$ cat config.mk
export PLATFORM = ihp-sg13g2
export DESIGN_NAME = mips_ctrl_fsm
export DESIGN_NICKNAME = d
export VERILOG_FILES = /design/src/rtl/mips_pkg.sv /design/src/rtl/alu_op_decoder.sv /design/src/rtl/mips_ctrl_fsm.sv
export SDC_FILE = /design/constraint.sdc
export NUM_CORES = 1
export LEC_CHECK = 0
export BUFFER_PORTS_ARGS = -buffer_cell sg13g2_buf_4
export CORE_AREA = 22 22 85 88
export DETAILED_ROUTE_END_ITERATION = 10
export DIE_AREA = 0 0 107 110
export PLACE_DENSITY_LB_ADDON = 0.1
export SLEW_MARGIN = 20
export SYNTH_ARGS = -nofsm -noshare
export SYNTH_HDL_FRONTEND = slang
export SYNTH_SLANG_ARGS = --single-unit
$ cat constraint.sdc
create_clock -name clk -period 2.4 [get_ports clk]
set_input_delay 0.12 -clock clk [delete_from_list [all_inputs] [get_ports clk]]
set_output_delay 0.12 -clock clk [all_outputs]
set_load 0.1 [all_outputs]
$ cat src/rtl/mips_pkg.sv
// rtl/mips_pkg.sv - shared MIPS opcode, ALU op, pc_src and control-state encodings
// Used by the control FSM, the ALU and the datapath.
package mips_pkg;

  localparam logic [5:0] OP_RTYPE = 6'h00;
  localparam logic [5:0] OP_J     = 6'h02;
  localparam logic [5:0] OP_BEQ   = 6'h04;
  localparam logic [5:0] OP_ADDI  = 6'h08;
  localparam logic [5:0] OP_ANDI  = 6'h0C;
  localparam logic [5:0] OP_ORI   = 6'h0D;
  localparam logic [5:0] OP_LW    = 6'h23;
  localparam logic [5:0] OP_SW    = 6'h2B;

  localparam logic [5:0] FN_ADD   = 6'h20;
  localparam logic [5:0] FN_ADDU  = 6'h21;
  localparam logic [5:0] FN_SUB   = 6'h22;
  localparam logic [5:0] FN_SUBU  = 6'h23;
  localparam logic [5:0] FN_AND   = 6'h24;
  localparam logic [5:0] FN_OR    = 6'h25;

  localparam int ALU_W = 4;
  localparam logic [ALU_W-1:0] ALU_ADD = 4'd0;
  localparam logic [ALU_W-1:0] ALU_SUB = 4'd1;
  localparam logic [ALU_W-1:0] ALU_OR  = 4'd2;
  localparam logic [ALU_W-1:0] ALU_AND = 4'd3;
  localparam logic [ALU_W-1:0] ALU_CMP = 4'd4;

  localparam logic [1:0] PC_SEQ = 2'd0;
  localparam logic [1:0] PC_BR  = 2'd1;
  localparam logic [1:0] PC_JMP = 2'd2;

  typedef enum logic [2:0] {
    CLS_ALU_R, CLS_ALU_I, CLS_LW, CLS_SW, CLS_BEQ, CLS_J, CLS_NONE
  } instr_cls_e;

  typedef enum logic [2:0] {
    ST_FETCH  = 3'd0,
    ST_DECODE = 3'd1,
    ST_EXEC   = 3'd2,
    ST_MEM    = 3'd3,
    ST_WB     = 3'd4,
    ST_JUMP   = 3'd5
`ifdef ILLEGAL_TRAP_EN
    , ST_HALT = 3'd6
`endif
  } state_e;

endpackage

$ cat src/rtl/alu_op_decoder.sv
// rtl/alu_op_decoder.sv - combinational opcode/funct to ALU op, operand select and class
// Unsupported opcode/funct combinations come out as CLS_NONE with illegal set.
module alu_op_decoder
  import mips_pkg::*;
(
  input  logic [5:0]       opcode,
  input  logic [5:0]       funct,
  output logic [ALU_W-1:0] alu_op,
  output logic             alu_src_b,
  output instr_cls_e       cls,
  output logic             illegal
);

  always_comb begin
    alu_op    = ALU_ADD;
    alu_src_b = 1'b0;
    cls       = CLS_NONE;
    case (opcode)
      OP_RTYPE: begin
        cls = CLS_ALU_R;
        case (funct)
          FN_ADD, FN_ADDU: alu_op = ALU_ADD;
          FN_SUB, FN_SUBU: alu_op = ALU_SUB;
          FN_AND:          alu_op = ALU_AND;
          FN_OR:           alu_op = ALU_OR;
          default:         cls    = CLS_NONE;
        endcase
      end
      OP_ADDI: begin cls = CLS_ALU_I; alu_op = ALU_ADD; alu_src_b = 1'b1; end
      OP_ANDI: begin cls = CLS_ALU_I; alu_op = ALU_AND; alu_src_b = 1'b1; end
      OP_ORI:  begin cls = CLS_ALU_I; alu_op = ALU_OR;  alu_src_b = 1'b1; end
      OP_LW:   begin cls = CLS_LW;    alu_op = ALU_ADD; alu_src_b = 1'b1; end
      OP_SW:   begin cls = CLS_SW;    alu_op = ALU_ADD; alu_src_b = 1'b1; end
      OP_BEQ:  begin cls = CLS_BEQ;   alu_op = ALU_CMP; end
      OP_J:    cls = CLS_J;
      default: cls = CLS_NONE;
    endcase
    illegal = (cls == CLS_NONE);
  end

endmodule

$ cat src/rtl/mips_ctrl_fsm.sv
// rtl/mips_ctrl_fsm.sv - multicycle MIPS control FSM driving alu_op and datapath strobes
// Define ILLEGAL_TRAP_EN to halt on an illegal instruction until rst instead of continuing.
module mips_ctrl_fsm
  import mips_pkg::*;
#(
  parameter int ALU_LATENCY = 1,
  parameter int OPW         = 4
) (
  input  logic           clk,
  input  logic           rst,
  input  logic [31:0]    instr,
  input  logic           mem_ready,
  input  logic           zero,
  output logic [OPW-1:0] alu_op,
  output logic           alu_src_b,
  output logic           reg_dst,
  output logic           reg_write,
  output logic           mem_read,
  output logic           mem_write,
  output logic           mem_to_reg,
  output logic           ir_write,
  output logic           pc_write,
  output logic [1:0]     pc_src,
  output logic           illegal
);

  localparam int CW = (ALU_LATENCY > 0) ? $clog2(ALU_LATENCY + 1) : 1;

  state_e           state, state_nx;
  logic [5:0]       op_q, fn_q;
  logic [CW-1:0]    lat_cnt;
  logic [ALU_W-1:0] dec_alu_op;
  logic             dec_src_b, dec_illegal;
  instr_cls_e       dec_cls;
  logic             unused_instr;

  assign unused_instr = ^instr[25:6];

  alu_op_decoder u_dec (
    .opcode    (op_q),
    .funct     (fn_q),
    .alu_op    (dec_alu_op),
    .alu_src_b (dec_src_b),
    .cls       (dec_cls),
    .illegal   (dec_illegal)
  );

  always_ff @(posedge clk or posedge rst) begin
    if (rst) begin
      state   <= ST_FETCH;
      op_q    <= '0;
      fn_q    <= '0;
      lat_cnt <= '0;
    end else begin
      state <= state_nx;
      if (state == ST_FETCH && mem_ready) begin
        op_q <= instr[31:26];
        fn_q <= instr[5:0];
      end
      // Counter runs down across EXEC so zero is only consumed once the ALU result is valid.
      if (state_nx == ST_EXEC && state != ST_EXEC)
        lat_cnt <= CW'(ALU_LATENCY);
      else if (state == ST_EXEC && lat_cnt != '0)
        lat_cnt <= lat_cnt - CW'(1);
    end
  end

  always_comb begin
    state_nx   = state;
    alu_op     = '0;
    alu_src_b  = 1'b0;
    reg_dst    = 1'b0;
    reg_write  = 1'b0;
    mem_read   = 1'b0;
    mem_write  = 1'b0;
    mem_to_reg = 1'b0;
    ir_write   = 1'b0;
    pc_write   = 1'b0;
    pc_src     = PC_SEQ;
    illegal    = 1'b0;
    if (!rst) begin
      case (state)
        ST_FETCH: begin
          mem_read = 1'b1;
          if (mem_ready) begin
            ir_write = 1'b1;
            pc_write = 1'b1;
            state_nx = ST_DECODE;
          end
        end
        ST_DECODE: begin
          if (dec_illegal) begin
            illegal = 1'b1;
`ifdef ILLEGAL_TRAP_EN
            state_nx = ST_HALT;
`else
            state_nx = ST_FETCH;
`endif
          end else if (dec_cls == CLS_J) begin
            state_nx = ST_JUMP;
          end else begin
            state_nx = ST_EXEC;
          end
        end
        ST_EXEC: begin
          alu_op    = OPW'(dec_alu_op);
          alu_src_b = dec_src_b;
          if (lat_cnt == '0) begin
            case (dec_cls)
              CLS_LW, CLS_SW: state_nx = ST_MEM;
              CLS_BEQ: begin
                pc_write = zero;
                pc_src   = zero ? PC_BR : PC_SEQ;
                state_nx = ST_FETCH;
              end
              default: state_nx = ST_WB;
            endcase
          end
        end
        ST_MEM: begin
          mem_read  = (dec_cls == CLS_LW);
          mem_write = (dec_cls != CLS_LW);
          if (mem_ready) state_nx = (dec_cls == CLS_LW) ? ST_WB : ST_FETCH;
        end
        ST_WB: begin
          reg_write  = 1'b1;
          reg_dst    = (dec_cls == CLS_ALU_R);
          mem_to_reg = (dec_cls == CLS_LW);
          state_nx   = ST_FETCH;
        end
        ST_JUMP: begin
          pc_write = 1'b1;
          pc_src   = PC_JMP;
          state_nx = ST_FETCH;
        end
`ifdef ILLEGAL_TRAP_EN
        ST_HALT: state_nx = ST_HALT;
`endif
        default: state_nx = ST_FETCH;
      endcase
    end
  end

endmodule
== Word-level counts from Yosys, hierarchy flattened ==
Cells that the tools add are included.
W data, S select, Z words.

* Bits in registers: 16
* Input port bits: 36
* Word-level logic and storage cells: 88
* Output and inout bits: 15

* Equal/unequal tests: 26
* Muxes and demuxes: 45
* $add $sub $neg: 1
* Reductions and logical operators: 12

{| class="wikitable"
|+ Operators by type and width
! kind !! count
|-
| $eq A6 B6 Y1 const B || 8
|-
| $mux W1 || 26
|-
| $mux W3 || 8
|-
| $eq A6 B4 Y1 const B || 3
|-
| $pmux W3 S6 || 1
|-
| $pmux W4 S4 || 1
|-
| $eq A3 B2 Y1 const B || 5
|-
| $eq A3 B3 Y1 const B || 5
|-
| $pmux W3 S4 || 1
|-
| $mux W4 || 2
|-
| $eq A6 B2 Y1 const B || 1
|-
| $eq A6 B3 Y1 const B || 1
|-
| $logic_not A3 Y1 || 2
|-
| $logic_not A6 Y1 || 1
|-
| $ne A3 B2 Y1 const B || 2
|-
| $pmux W2 S3 || 1
|-
| $pmux W3 S2 || 1
|-
| $reduce_or A6 Y1 || 1
|-
| $reduce_or A5 Y1 || 1
|-
| $pmux W2 S2 || 1
|-
| $reduce_or A2 Y1 || 2
|-
| $eq A3 B1 Y1 const B || 1
|-
| $logic_and A1 B1 Y1 || 3
|-
| $pmux W1 S3 || 1
|-
| other kinds (5) || 5
|}

== Longest topological paths before layout ==
Gate-level depths: netlist of run 1.

* Word-level depth: 13
* Mapped depth: 6
* Mapped depth without buffers: 5

== By module ==
A second synthesis of run 1 with hierarchy kept.

* Cells, all modules: 135
* Area total of the unflattened synthesis: 2022.9 µm²

{| class="wikitable"
|+ Modules (own cells, without submodules)
! module !! cells each !! sequential area each (µm²) !! times used !! area each (µm²)
|-
| mips_ctrl_fsm || 95 || 783.8 || 1 || 1634.6
|-
| alu_op_decoder || 40 || 0.0 || 1 || 388.2
|}

== Least setup slack after synthesis of run 1 ==
No wires, ideal clock.

* Kind: register -> output
* Start point: reg state[2]
* End point: out reg_dst
* Path slack: 132 ps
* Path buffers: 1
* Required time: 2280 ps
* Arrival time: 2148 ps
* Cell stages (with the launch flop): 5
* Path through: dfrbpq_1 > buf_2 > nand2b_1 > nor3_1 > nor2b_1

* Word-level cells in the longest chain between the ends: 3

{| class="wikitable"
|+ RTL lines
! item !! RTL line !! source
|-
| from (decl) || mips_ctrl_fsm.sv:29 || <nowiki>state_e state, state_nx;</nowiki>
|-
| from (signal assigned) || mips_ctrl_fsm.sv:55 || <nowiki>state <= state_nx;</nowiki>
|-
| $eq A3 B3 Y1 || mips_ctrl_fsm.sv:82 || <nowiki>case (state)</nowiki>
|-
| $mux W1 || mips_ctrl_fsm.sv:82 ||
|-
| $mux W1 || mips_ctrl_fsm.sv:81 || <nowiki>if (!rst) begin</nowiki>
|-
| to (decl) || mips_ctrl_fsm.sv:16 || <nowiki>output logic reg_dst,</nowiki>
|}

No other way between the ends.

== Worst setup path after layout of run 1 ==
* Start point: reg op_q[5]
* End point: out pc_write

* Word-level cells in the longest chain between the ends: 8
* Elaborated cells between the ends (all ways): 15
* Those cells by class: 8 x eq/ne; 5 x mux; 2 x reduce/logical

{| class="wikitable"
|+ RTL lines
! item !! RTL line !! source
|-
| from (decl) || mips_ctrl_fsm.sv:30 || <nowiki>logic [5:0] op_q, fn_q;</nowiki>
|-
| from (signal assigned) || mips_ctrl_fsm.sv:57 || <nowiki>op_q <= instr[31:26];</nowiki>
|-
| $eq A6 B4 Y1 || alu_op_decoder.sv:18 || <nowiki>case (opcode)</nowiki>
|-
| $reduce_or A3 Y1 (no source line) || - ||
|-
| $pmux W3 S6 (*) || alu_op_decoder.sv:18 ||
|-
| $eq A3 B3 Y1 (*) || mips_ctrl_fsm.sv:109 || <nowiki>case (dec_cls)</nowiki>
|-
| $mux W1 (*) || mips_ctrl_fsm.sv:109 ||
|-
| $mux W1 (*) || mips_ctrl_fsm.sv:108 || <nowiki>if (lat_cnt == '0) begin</nowiki>
|-
| $pmux W1 S3 (*) || mips_ctrl_fsm.sv:82 ||
|-
| $mux W1 (*) || mips_ctrl_fsm.sv:81 ||
|-
| to (decl) || mips_ctrl_fsm.sv:22 || <nowiki>output logic pc_write,</nowiki>
|}

Mark *: on every way between the ends. The rest lies on a longest branch, timed or not.

==> results.ini, run 1 <==
[setup_path]
regToRegEndpoint = op_q[5]
critical_path_buf_inv_count = 1
critical-path-top-delay-family = simple AND/OR/NAND/NOR gates
timing.critical_path.required_ps = 2280
crit_path_max_incr_delay_ps = 230
crit_fanout = 6
cp-end-kind = primary output
cp_slowest_cell = dfrbpq_1
critical_path.startpoint_type = flop
r2r_cells = 5
critical_path.cell_chain = or2_2 -> nor4_2 -> nand2_2 -> nor4_2 -> or2_1 -> buf_4
critical_path_class = reg2out
arrival_ps = 1330
critical_path.most_common_cell = nor4_2
r2r-start = state[0]
setup.reg_to_reg.worst_slack_ps = 1180

[timing]
slew_viol_final = 0
drv_fanout = 0
timing.final.ws_setup_ps = 948
worst_hold_slack_ps = 87.7
skew_ps = 6.89
achievable-frequency_mhz = 689
final-setup-viol-count = 0
timing.final.hold_violations = 0
timing.setup.tns_ps = 0
rsz0062_at_grt = false
slew-limit-headroom_pct = 89.2
tightest_slew_ps = 270
post-route-min-period_ps = 1450
timing.final.crit_share_pct = 60.5

[drt]
ant_nets = 0
drt_drc_violations_left = 0
viasPerCell = 5.78
initialDrtViolationCount = 43
dr.pass1.iters = 4
vias = 942
totalWireLength_mm = 3.88
drt-wirelength-per-cell_um = 23.8

[hold_path]
worstHoldStart = instr[5]
hold_path_class = in2reg
worstHoldPathCells = 3
min_to = fn_q[5]

[cells_and_area]
flow.area_growth_from_synthesis_pct = 22.3
drive_gt1_share_pct = 23.9
n_antenna_cell = 0
footprint_of_the_multi_input_gates_um2 = 998
num-nets-final = 201
layoutNonFillerInstCount = 163
final.fill_count = 235
post-route-util_pct = 58.2
final-seq-area_um2 = 784

[synthesis]
syn-num-nets = 164
ys_ff_latch = 16
syn_area_per_cell_um2 = 15.0
synth_warnings = 1
synth_cell_type_count = 28
synth_cells = 128
postSynth.topFlopCell = dfrbpq_1
ys_seq_area_share_pct = 40.8
syn-cell-area_um2 = 1920

[placed_design]
port_buffers = 29
post-place-ws_ps = 1150
dp_cell_count = 158
dpl.hpwl_mm = 3.23
gp_congestion = 0.488

[global_route]
gr-total-overflow = 0
grt_max_degree = 9
grt_first_pass_wirelength_mm = 6.24
grt_pass1_vias = 1025
grtUsageTotal_pct = 5.02
grt_antenna_before_repair = 0

[floorplanning]
die_area_um2 = 11800
floorplan.die.height_um = 110
placement_rows = 17
tapcell_cnt = 0
coreArea_um2 = 4040
floorplan.initialDensity_pct = 47.6
die-width_um = 107
boundaryPins = 51

[clock_network]
worstSkewPairLatency_ps = 190
maximum_clock_path_buffer_count = 2
cts_tree = built
post_cts_resize_count = 0
hold_buffers = 0
root_buffer = buf_2
clock_sinks = 16
cts_made_buffers = 5
cts.htree.levels = 2
cts_setup_buffers = 0
clkTransAtPathRegs_ps = 50

[pwr]
cellPowerDensity_nw_per_um2 = 460
p_leak_nw = 118
max-vdd-ir-drop_v = 0.00374

[run_status]
status = completed

[run]
drv.max_cap_violation_count = 0

layout make-up:
| type | count | share of cell area (%) |
|---|---|---|
| clock buffers | 5 | 1.93 |
| inverters | 7 | 1.62 |
| repair buffers | 37 | 20.4 |
| multi-input cells | 97 | 42.4 |
| tie cells | 1 | 0.309 |
| flip-flops and latches | 16 | 33.3 |
cells by family (layout without fill, tap and decap cells):
kind of cell / count (synthesis) / in the layout / synth area share [%]
AO/OA/AOI/OAI: 16 / 16 / 8.01
buffers and inverters: 14 / 49 / 6.98
flip-flops: 16 / 16 / 40.8
multiplexers: 11 / 11 / 10.5
other: 1 / 1 / 0.377
AND/OR/NAND/NOR: 70 / 70 / 33.4
synthesized netlist by cell type (3+ instances only):
master     n  area share, %
nor3_1    10            4.7
inv_1      7            2.0
nand2_1   10            3.8
nor2b_1    7            3.3
buf_2      3            1.4
nand3_1    3            1.4
nor2_1    16            6.0
o21ai_1    7            3.3
dfrbpq_1  16             41
mux2_1    10            9.4
a21oi_1    5            2.4
nand2b_1   6            2.8
nor4_1     4            2.3
a22oi_1    3            1.7
and2_1     3            1.4
per-stage QoR:
stage,instance area (um^2),total power [W]
final,2350,0.00108
after global routing,2350,0.00114
after CTS,2350,0.00109
after detailed placement,2310,0.000990
after global placement,2310,0.000979
after floorplan,1920,0.000908
worst max-delay path by stage:
stage / to / cells past startpoint / slack (ps) / startpoint
final: pc_write / 6 / 950 / op_q[5]
after global placement: pc_write / 6 / 1180 / op_q[5]
after detailed placement: pc_write / 6 / 1150 / op_q[5]
after global routing: pc_write / 6 / 820 / op_q[5]
after floorplan: reg_dst / 4 / 130 / state[2]
after CTS: pc_write / 6 / 940 / op_q[5]
state kept, by name, summed over array words and instances (netlist names):
name     cells
state        3
lat_cnt      1
op_q         6
fn_q         6
routing by layer:
metal | GRT usage [%] | wire length, um | share of wire, % | vias to the layer above
Metal1 | - | - | - | 516
Metal2 | 12.1 | 2080 | 54 | 415
Metal4 | 0 | 25 | 0.64 | 2
Metal3 | 8.34 | 1720 | 44 | 9
Metal5 | 0 | 48 | 1.2 | -
cell usage in the layout, fill, tap and decap left out:
cell	netlist	final
a21o_1	1	1
a21oi_1	5	5
a22oi_1	3	3
and2_1	3	3
and3_1	2	2
buf_1	1	8
buf_2	3	5
buf_4	1	29
dfrbpq_1	16	16
inv_1	7	7
mux2_1	10	10
mux2_2	1	1
nand2_1	10	10
nand2_2	1	1
nand2b_1	6	6
nand3_1	3	3
nand3b_1	2	2
nor2_1	16	16
nor2b_1	7	7
nor3_1	10	10
nor4_1	4	4
nor4_2	2	2
o21ai_1	7	7
or2_1	2	2
or2_2	1	1
or3_1	1	1
tielo	1	1
report_power, final:
part,switching [W],total (W),internal (W)
registers,0.0000778,0.000594,0.000516
logic,0.000212,0.000387,0.000174
clock network,0.0000591,0.000100,0.0000412
total,0.000349,0.00108,0.000732
worst min-delay path: cells and delay by family:
family / cells / cell delay, ps
buffers and inverters: 1 / 50
and+or+nand+nor: 1 / 30
AOI/OAI and AO/OA: 1 / 30
Power figures use the tool's default switching activity.
==> run 2, diff against run 1 <==
Settings changed: CORE_AREA 22 22 85 88 to 22 22 86 89, DIE_AREA 0 0 107 110 to 0 0 108 111.
Clock period 2.4 ns to 1.45 ns, I/O delays scaled along.
==> run 2 against run 1 <==
Effect of this change:
- critical path depth up 1
- design area rose by 5.9%
- utilization increased by 2.5 points
- global-route usage about the same
- sequential power grew 67%
- via count grew 8.7%
- worst hold slack lost 50 ps
- count of clock-buffer cells in the layout stayed put
- first-iteration DRC count grew 77%
- sequential share of layout area fell by 1.7 points
- final cell count grew 6.1%
- largest cell class unchanged
- worst setup slack got worse by 840 ps
==> results.ini, run 2 (synthesis gave the netlist of run 1 again) <==
[setup_path]
critical_path_class = reg2out
setup.reg_to_reg.worst_slack_ps = 270  ; -910 ps
timing.critical_path.required_ps = 1380  ; -900 ps
r2r-start = op_q[5]
crit_fanout = 6  ; unchanged
arrival_ps = 1270  ; -60 ps
cp-end-kind = primary output
critical_path.startpoint_type = flop
r2r_cells = 6  ; +1
regToRegEndpoint = lat_cnt

[clock_network]
cts_made_buffers = 5  ; unchanged
root_buffer = buf_2
cts_tree = built
worstSkewPairLatency_ps = 190  ; about the same
maximum_clock_path_buffer_count = 2  ; unchanged
cts.htree.levels = 2  ; unchanged
clkTransAtPathRegs_ps = 50  ; about the same
clock_sinks = 16  ; unchanged

[cells_and_area]
post-route-util_pct = 60.7  ; +2.5 points
num-nets-final = 211  ; +5.0%
layoutNonFillerInstCount = 173  ; +6.1%
final_common_cell = buf_4
n_antenna_cell = 0  ; unchanged
biggestRegsByFlops = fn_q x6, op_q x6, state x3
drive_gt1_share_pct = 26.0  ; +2.1 points
final_cell_mix = 27 x buf_4, 17 x buf_1, 16 x nor2_1, 14 x dfrbpq_1
flow.area_growth_from_synthesis_pct = 29.4
postLayoutCellArea_um2 = 2490  ; +5.9%

[drt]
drt_drc_violations_left = 0  ; unchanged
metal3_length_mm = 1.84  ; +6.7%
totalWireLength_mm = 4.29  ; +11%
viasPerCell = 5.92  ; +2.4%
vias = 1024  ; +8.7%
detail_route.wirelength.metal2_mm = 2.38  ; +14%
dr.pass1.iters = 4  ; unchanged
drt-wirelength-per-cell_um = 24.8  ; +4.3%
routed_wire_length_on_metal4_um = 80  ; +220%
ant_nets = 0  ; unchanged
initialDrtViolationCount = 76  ; +77%

[run_status]
status = completed

[placed_design]
post-place-ws_ps = 242  ; -912 ps
port_buffers = 29  ; unchanged
gp_congestion = 0.514  ; +5.2%
dpl.hpwl_mm = 3.19  ; -1.2%
post_dp_cell_area_um2 = 2330  ; +0.94%
dp_cell_count = 158  ; unchanged

[floorplanning]
tapcell_cnt = 0  ; unchanged
placement_rows = 17  ; unchanged
floorplan.initialDensity_pct = 46.9  ; -0.72 points
boundaryPins = 51  ; unchanged
die-width_um = 108  ; +0.93%
coreArea_um2 = 4100  ; +1.5%
die_area_um2 = 12000  ; +1.9%
floorplan.die.height_um = 111  ; +0.91%

[run]
drv.max_cap_violation_count = 0  ; unchanged

[global_route]
grt_antenna_before_repair = 0  ; unchanged
grtUsageTotal_pct = 5.05  ; +0.030 points
gr-total-overflow = 0  ; unchanged
grt_max_degree = 9  ; unchanged
grt_first_pass_wirelength_mm = 6.59  ; +5.5%
grt_pass1_vias = 1035  ; +0.98%

[hold_path]
hold_path_class = in2reg
min_to = op_q[0]
worstHoldPathCells = 3  ; unchanged
worstHoldStart = instr[26]

[timing]
slew-limit-headroom_pct = 88.4  ; -0.86 points
timing.final.hold_violations = 0  ; unchanged
drv_fanout = 0  ; unchanged
timing.final.ws_setup_ps = 106  ; -842 ps
tightest_slew_ps = 291  ; +21.5 ps
timing.final.crit_share_pct = 92.7
slew_viol_final = 0  ; unchanged
final-setup-viol-count = 0  ; unchanged
skew_ps = 6.49  ; -0.407 ps
achievable-frequency_mhz = 744
post-route-min-period_ps = 1340

[pwr]
cellPowerDensity_nw_per_um2 = 756  ; +64%
max-vdd-ir-drop_v = 0.00528  ; +41%
p_leak_nw = 117  ; -1.0%

[run 2: cell types whose count changed in the layout (fill, tap and decap cells not counted), moves of 2 or more]
cell      delta
dfrbpq_2     +2
buf_1        +9
dfrbpq_1     -2
buf_4        -2
[run 2: how the worst max path moves through the flow]
stage                 start  slack (ps)  cells past startpoint       end
global route        op_q[5]          -3                      6  pc_write
global placement    op_q[5]         250                      6  pc_write
CTS                 op_q[5]          10                      6  pc_write
detailed placement  op_q[5]         240                      6  pc_write
finish              op_q[0]         110                      7  mem_read
floorplan           op_q[5]        -340                      5  pc_write
[run 2: metrics by stage]
stage | total power, W | hold slack, ps | setup TNS (ps)
6_report | 0.00188 | 37.7 | 0
5_1_grt | 0.00198 | 26.5 | -2.84
4_1_cts | 0.00181 | 27.3 | 0
3_5_place_dp | 0.00164 | 236 | 0
3_3_place_gp | 0.00163 | 237 | 0
2_1_floorplan | 0.00151 | 168 | -715
[run 2: layout make-up]
| type | instances | area (um^2) |
|---|---|---|
| Tie cell | 1 | 7.26 |
| Fill cell | 222 | 1610 |
| Clock buffer | 5 | 45.4 |
| Sequential cell | 16 | 787 |
| Timing Repair Buffer | 47 | 593 |
| Multi-Input combinational cell | 97 | 1020 |
| Inverter | 7 | 38.1 |
[run 2: per-layer routing]
layer   GRT usage [%]  part of all wire, %  vias up
Metal5              0                    0        -
Metal1              -                    -      537
Metal3           8.05                   43       18
Metal2           12.9                   55      469
Metal4              0                  1.9        0
[run 2: what timing repair did]
item                       in CTS  in global routing
hold endpoints to repair        0                  0
setup buffers                   0                 10
setup endpoints to repair       0                  3
hold buffers                    0                  0
resized for setup               0                  5
[run 2: report_power, final]
part / internal [W] / switching, W
clock: 0.0000681 / 0.0000968
sequential: 0.000860 / 0.000133
combinational: 0.000336 / 0.000387
total: 0.00126 / 0.000617
[run 2: critical path, stage by stage, from the launching register on]
cell and delay (ps):
dfrbpq_2 190, buf_1 90, nand2_1 120, or3_1 250
nor3_1 130, nor2_1 60, nor2b_1 60, buf_4 170
==> run 3, diff against run 2 <==
Settings changed: ABC_AREA set to 1, MAX_ROUTING_LAYER set to Metal4.
==> run 3 against run 2 <==
Effect of this change:
- final cell count is 1.7% higher
- utilization is 0.53 points lower
- sequential power is 2.7% lower
- critical path depth is 2 lower
- synthesized area is 0.85% lower
- worst hold slack better by 4.8 ps
- global-route usage is 1.7 points higher
- count of clock-buffer cells in the layout is 2 higher
- sequential share of layout area is 0.50 points higher
- clock power is 9.7% higher
- highest routed layer unchanged
==> results.ini, run 3 <==
[setup_path]
critical_path_buf_inv_count = 1  ; -1
regToRegEndpoint = op_q[3]
r2r-start = state[1]
crit_path_max_incr_delay_ps = 260  ; about the same
timing.critical_path.required_ps = 1380  ; about the same
critical-path-top-delay-family = simple AND/OR/NAND/NOR gates
critical_path.cell_chain = nand2_2 -> nor2_1 -> nand2_1 -> a21oi_1 -> buf_4
cp_slowest_cell = dfrbpq_1
crit_fanout = 6  ; unchanged
r2r_cells = 7  ; +1
arrival_ps = 1180  ; -90 ps
worst-path-stages = 5  ; -2
cp-end-kind = primary output
setup.reg_to_reg.worst_slack_ps = 290  ; +20 ps
critical_path_class = reg2out
critical_path.startpoint_type = flop

[drt]
viasPerCell = 5.52  ; -6.7%
drt-wirelength-per-cell_um = 21.4  ; -14%
dr.pass1.iters = 4  ; unchanged
initialDrtViolationCount = 46  ; -39%
totalWireLength_mm = 3.77  ; -12%
drt_drc_violations_left = 0  ; unchanged
ant_nets = 0  ; unchanged
vias = 972  ; -5.1%

[synthesis]
ys_seq_area_share_pct = 41.1  ; +0.35 points
synth_common_cells = 28 x nand2_1, 17 x nor2_1, 16 x dfrbpq_1
synth_top_area_cell = dfrbpq_1
synth_cell_type_count = 25  ; -11%
synth_cells = 138  ; +7.8%
syn-cell-area_um2 = 1910  ; -0.85%
syn-num-nets = 174  ; +6.1%
post-synth-top-count-cell = nand2_1
synthTopCellsByArea = dfrbpq_1 41%, nand2_1 11%, nor2_1 6.5%, mux2_1 5.7%, nor2_2 3.4%
yosysTopAreaCellShare_pct = 41.1  ; +0.35 points
postSynth.topFlopCell = dfrbpq_1
synth_warnings = 1  ; unchanged
ys_ff_latch = 16  ; unchanged
syn_area_per_cell_um2 = 13.8  ; -8.0%

[pwr]
cellPowerDensity_nw_per_um2 = 659  ; -13%
max-vdd-ir-drop_v = 0.00483  ; -8.5%
total_power_w = 0.00163  ; -14%
p_leak_nw = 120  ; +2.5%

[placed_design]
post-place-ws_ps = 296  ; +53.9 ps
post_dp_cell_area_um2 = 2410  ; +3.4%
dpl.hpwl_mm = 3.12  ; -2.1%
gp_congestion = 0.661  ; +29%
port_buffers = 29  ; unchanged

[cells_and_area]
n_antenna_cell = 0  ; unchanged
final.fill_count = 220  ; -0.90%
final_common_cell = buf_4
drive_gt1_share_pct = 40.3  ; +14 points
final_cell_mix = 30 x buf_4, 28 x nand2_1, 16 x nor2_1, 11 x dfrbpq_1, 9 x inv_1
postLayoutCellArea_um2 = 2470  ; -0.87%
num-nets-final = 212  ; +0.47%
biggestRegsByFlops = fn_q x6, op_q x6, state x3
flow.area_growth_from_synthesis_pct = 29.4  ; about the same

[global_route]
grt_antenna_before_repair = 0  ; unchanged
grtUsageTotal_pct = 6.77  ; +1.7 points
grt_first_pass_wirelength_mm = 6.29  ; -4.6%
gr-total-overflow = 0  ; unchanged
grt_max_degree = 9  ; unchanged
grt_pass1_vias = 1022  ; -1.3%

[clock_network]
cts_tree = built
post_cts_resize_count = 0  ; unchanged
clkTransAtPathRegs_ps = 50  ; about the same
cts_setup_buffers = 0  ; unchanged
root_buffer = buf_2
cts.htree.levels = 2  ; unchanged
clock_sinks = 16  ; unchanged
hold_buffers = 0  ; unchanged
maximum_clock_path_buffer_count = 2  ; unchanged
worstSkewPairLatency_ps = 180  ; about the same
cts_made_buffers = 5  ; unchanged

[timing]
rsz0062_at_grt = false
timing.final.crit_share_pct = 86.1  ; -6.7 points
slew-limit-headroom_pct = 91.3  ; +2.9 points
drv_fanout = 0  ; unchanged
slew_viol_final = 0  ; unchanged
worst_hold_slack_ps = 42.6  ; +4.83 ps
tightest_slew_ps = 219  ; -72.5 ps
timing.final.ws_setup_ps = 202  ; +96.4 ps
timing.final.hold_violations = 0  ; unchanged
timing.setup.tns_ps = 0  ; unchanged
skew_ps = 4.58  ; -1.90 ps
achievable-frequency_mhz = 801  ; +7.7%
post-route-min-period_ps = 1250  ; -96.4 ps
final-setup-viol-count = 0  ; unchanged

[hold_path]
worstHoldStart = instr[3]
hold_path_class = in2reg
worstHoldPathCells = 3  ; unchanged
min_to = fn_q[3]

[floorplanning]
boundaryPins = 51  ; unchanged
floorplan.initialDensity_pct = 46.5  ; -0.40 points
tapcell_cnt = 0  ; unchanged
coreArea_um2 = 4100  ; unchanged
placement_rows = 17  ; unchanged
die-width_um = 108  ; unchanged
floorplan.die.height_um = 111  ; unchanged
die_area_um2 = 12000  ; unchanged

[run_status]
status = completed

[run]
drv.max_cap_violation_count = 0  ; unchanged

## run 3: metal layers
layer   up-vias  track usage, %  routed length, um  share of wire (%)
Metal3        4            8.25               1910                 51
Metal4        0               0                 31               0.82
Metal1      531               -                  -                  -
Metal2      437            11.5               1830                 49
Metal5        -               -                  0                  0
## run 3: worst register-to-register path: stages, from the launching register on
cell and delay [ps]:
dfrbpq_1 240, nor2_1 80, nand2_1 110, nor2_2 200
buf_4 190, buf_1 110, nand2_1 60, o21ai_1 40
## run 3: cells by family (layout without fill, tap and decap cells)
logic type / after synthesis / count (layout) / share of synthesized area, %
buf+inv: 18 / 56 / 7.23
flops: 16 / 16 / 41.1
mux: 7 / 7 / 6.76
compound gates: 13 / 13 / 6.47
simple gates: 83 / 83 / 38.1
other cells: 1 / 1 / 0.381
## run 3: where the power goes
group          total (W)  switching [W]  internal (W)
clock           0.000181      0.0000969     0.0000835
sequential      0.000966       0.000120      0.000846
combinational   0.000480       0.000267      0.000214
## run 3: worst max-delay path by stage
stage,start,to,slack (ps)
floorplan,state[2],reg_dst,-140
global placement,state[1],op_q[3],310
detailed placement,state[1],op_q[3],300
CTS,state[1],alu_op[0],200
global route,state[1],alu_op[0],70
finish,state[1],alu_op[1],200
## run 3: per-stage QoR
step / util (%) / instances
after floorplan: - / 138
after CTS: 60.2 / 176
final: 60.2 / 176
after global placement: 58.7 / 169
after global routing: 60.2 / 176
after detailed placement: 58.7 / 169
## run 3: area by class of cell
| class | instances | area [um^2] | share of cell area, % |
|---|---|---|---|
| timing repair buffer | 35 | 472 | 19.1 |
| tie | 1 | 7.26 | 0.294 |
| inverter | 14 | 92.5 | 3.75 |
| clock buffer | 7 | 59.9 | 2.43 |
| multi-input combinational | 103 | 1040 | 42.3 |
| sequential | 16 | 793 | 32.1 |
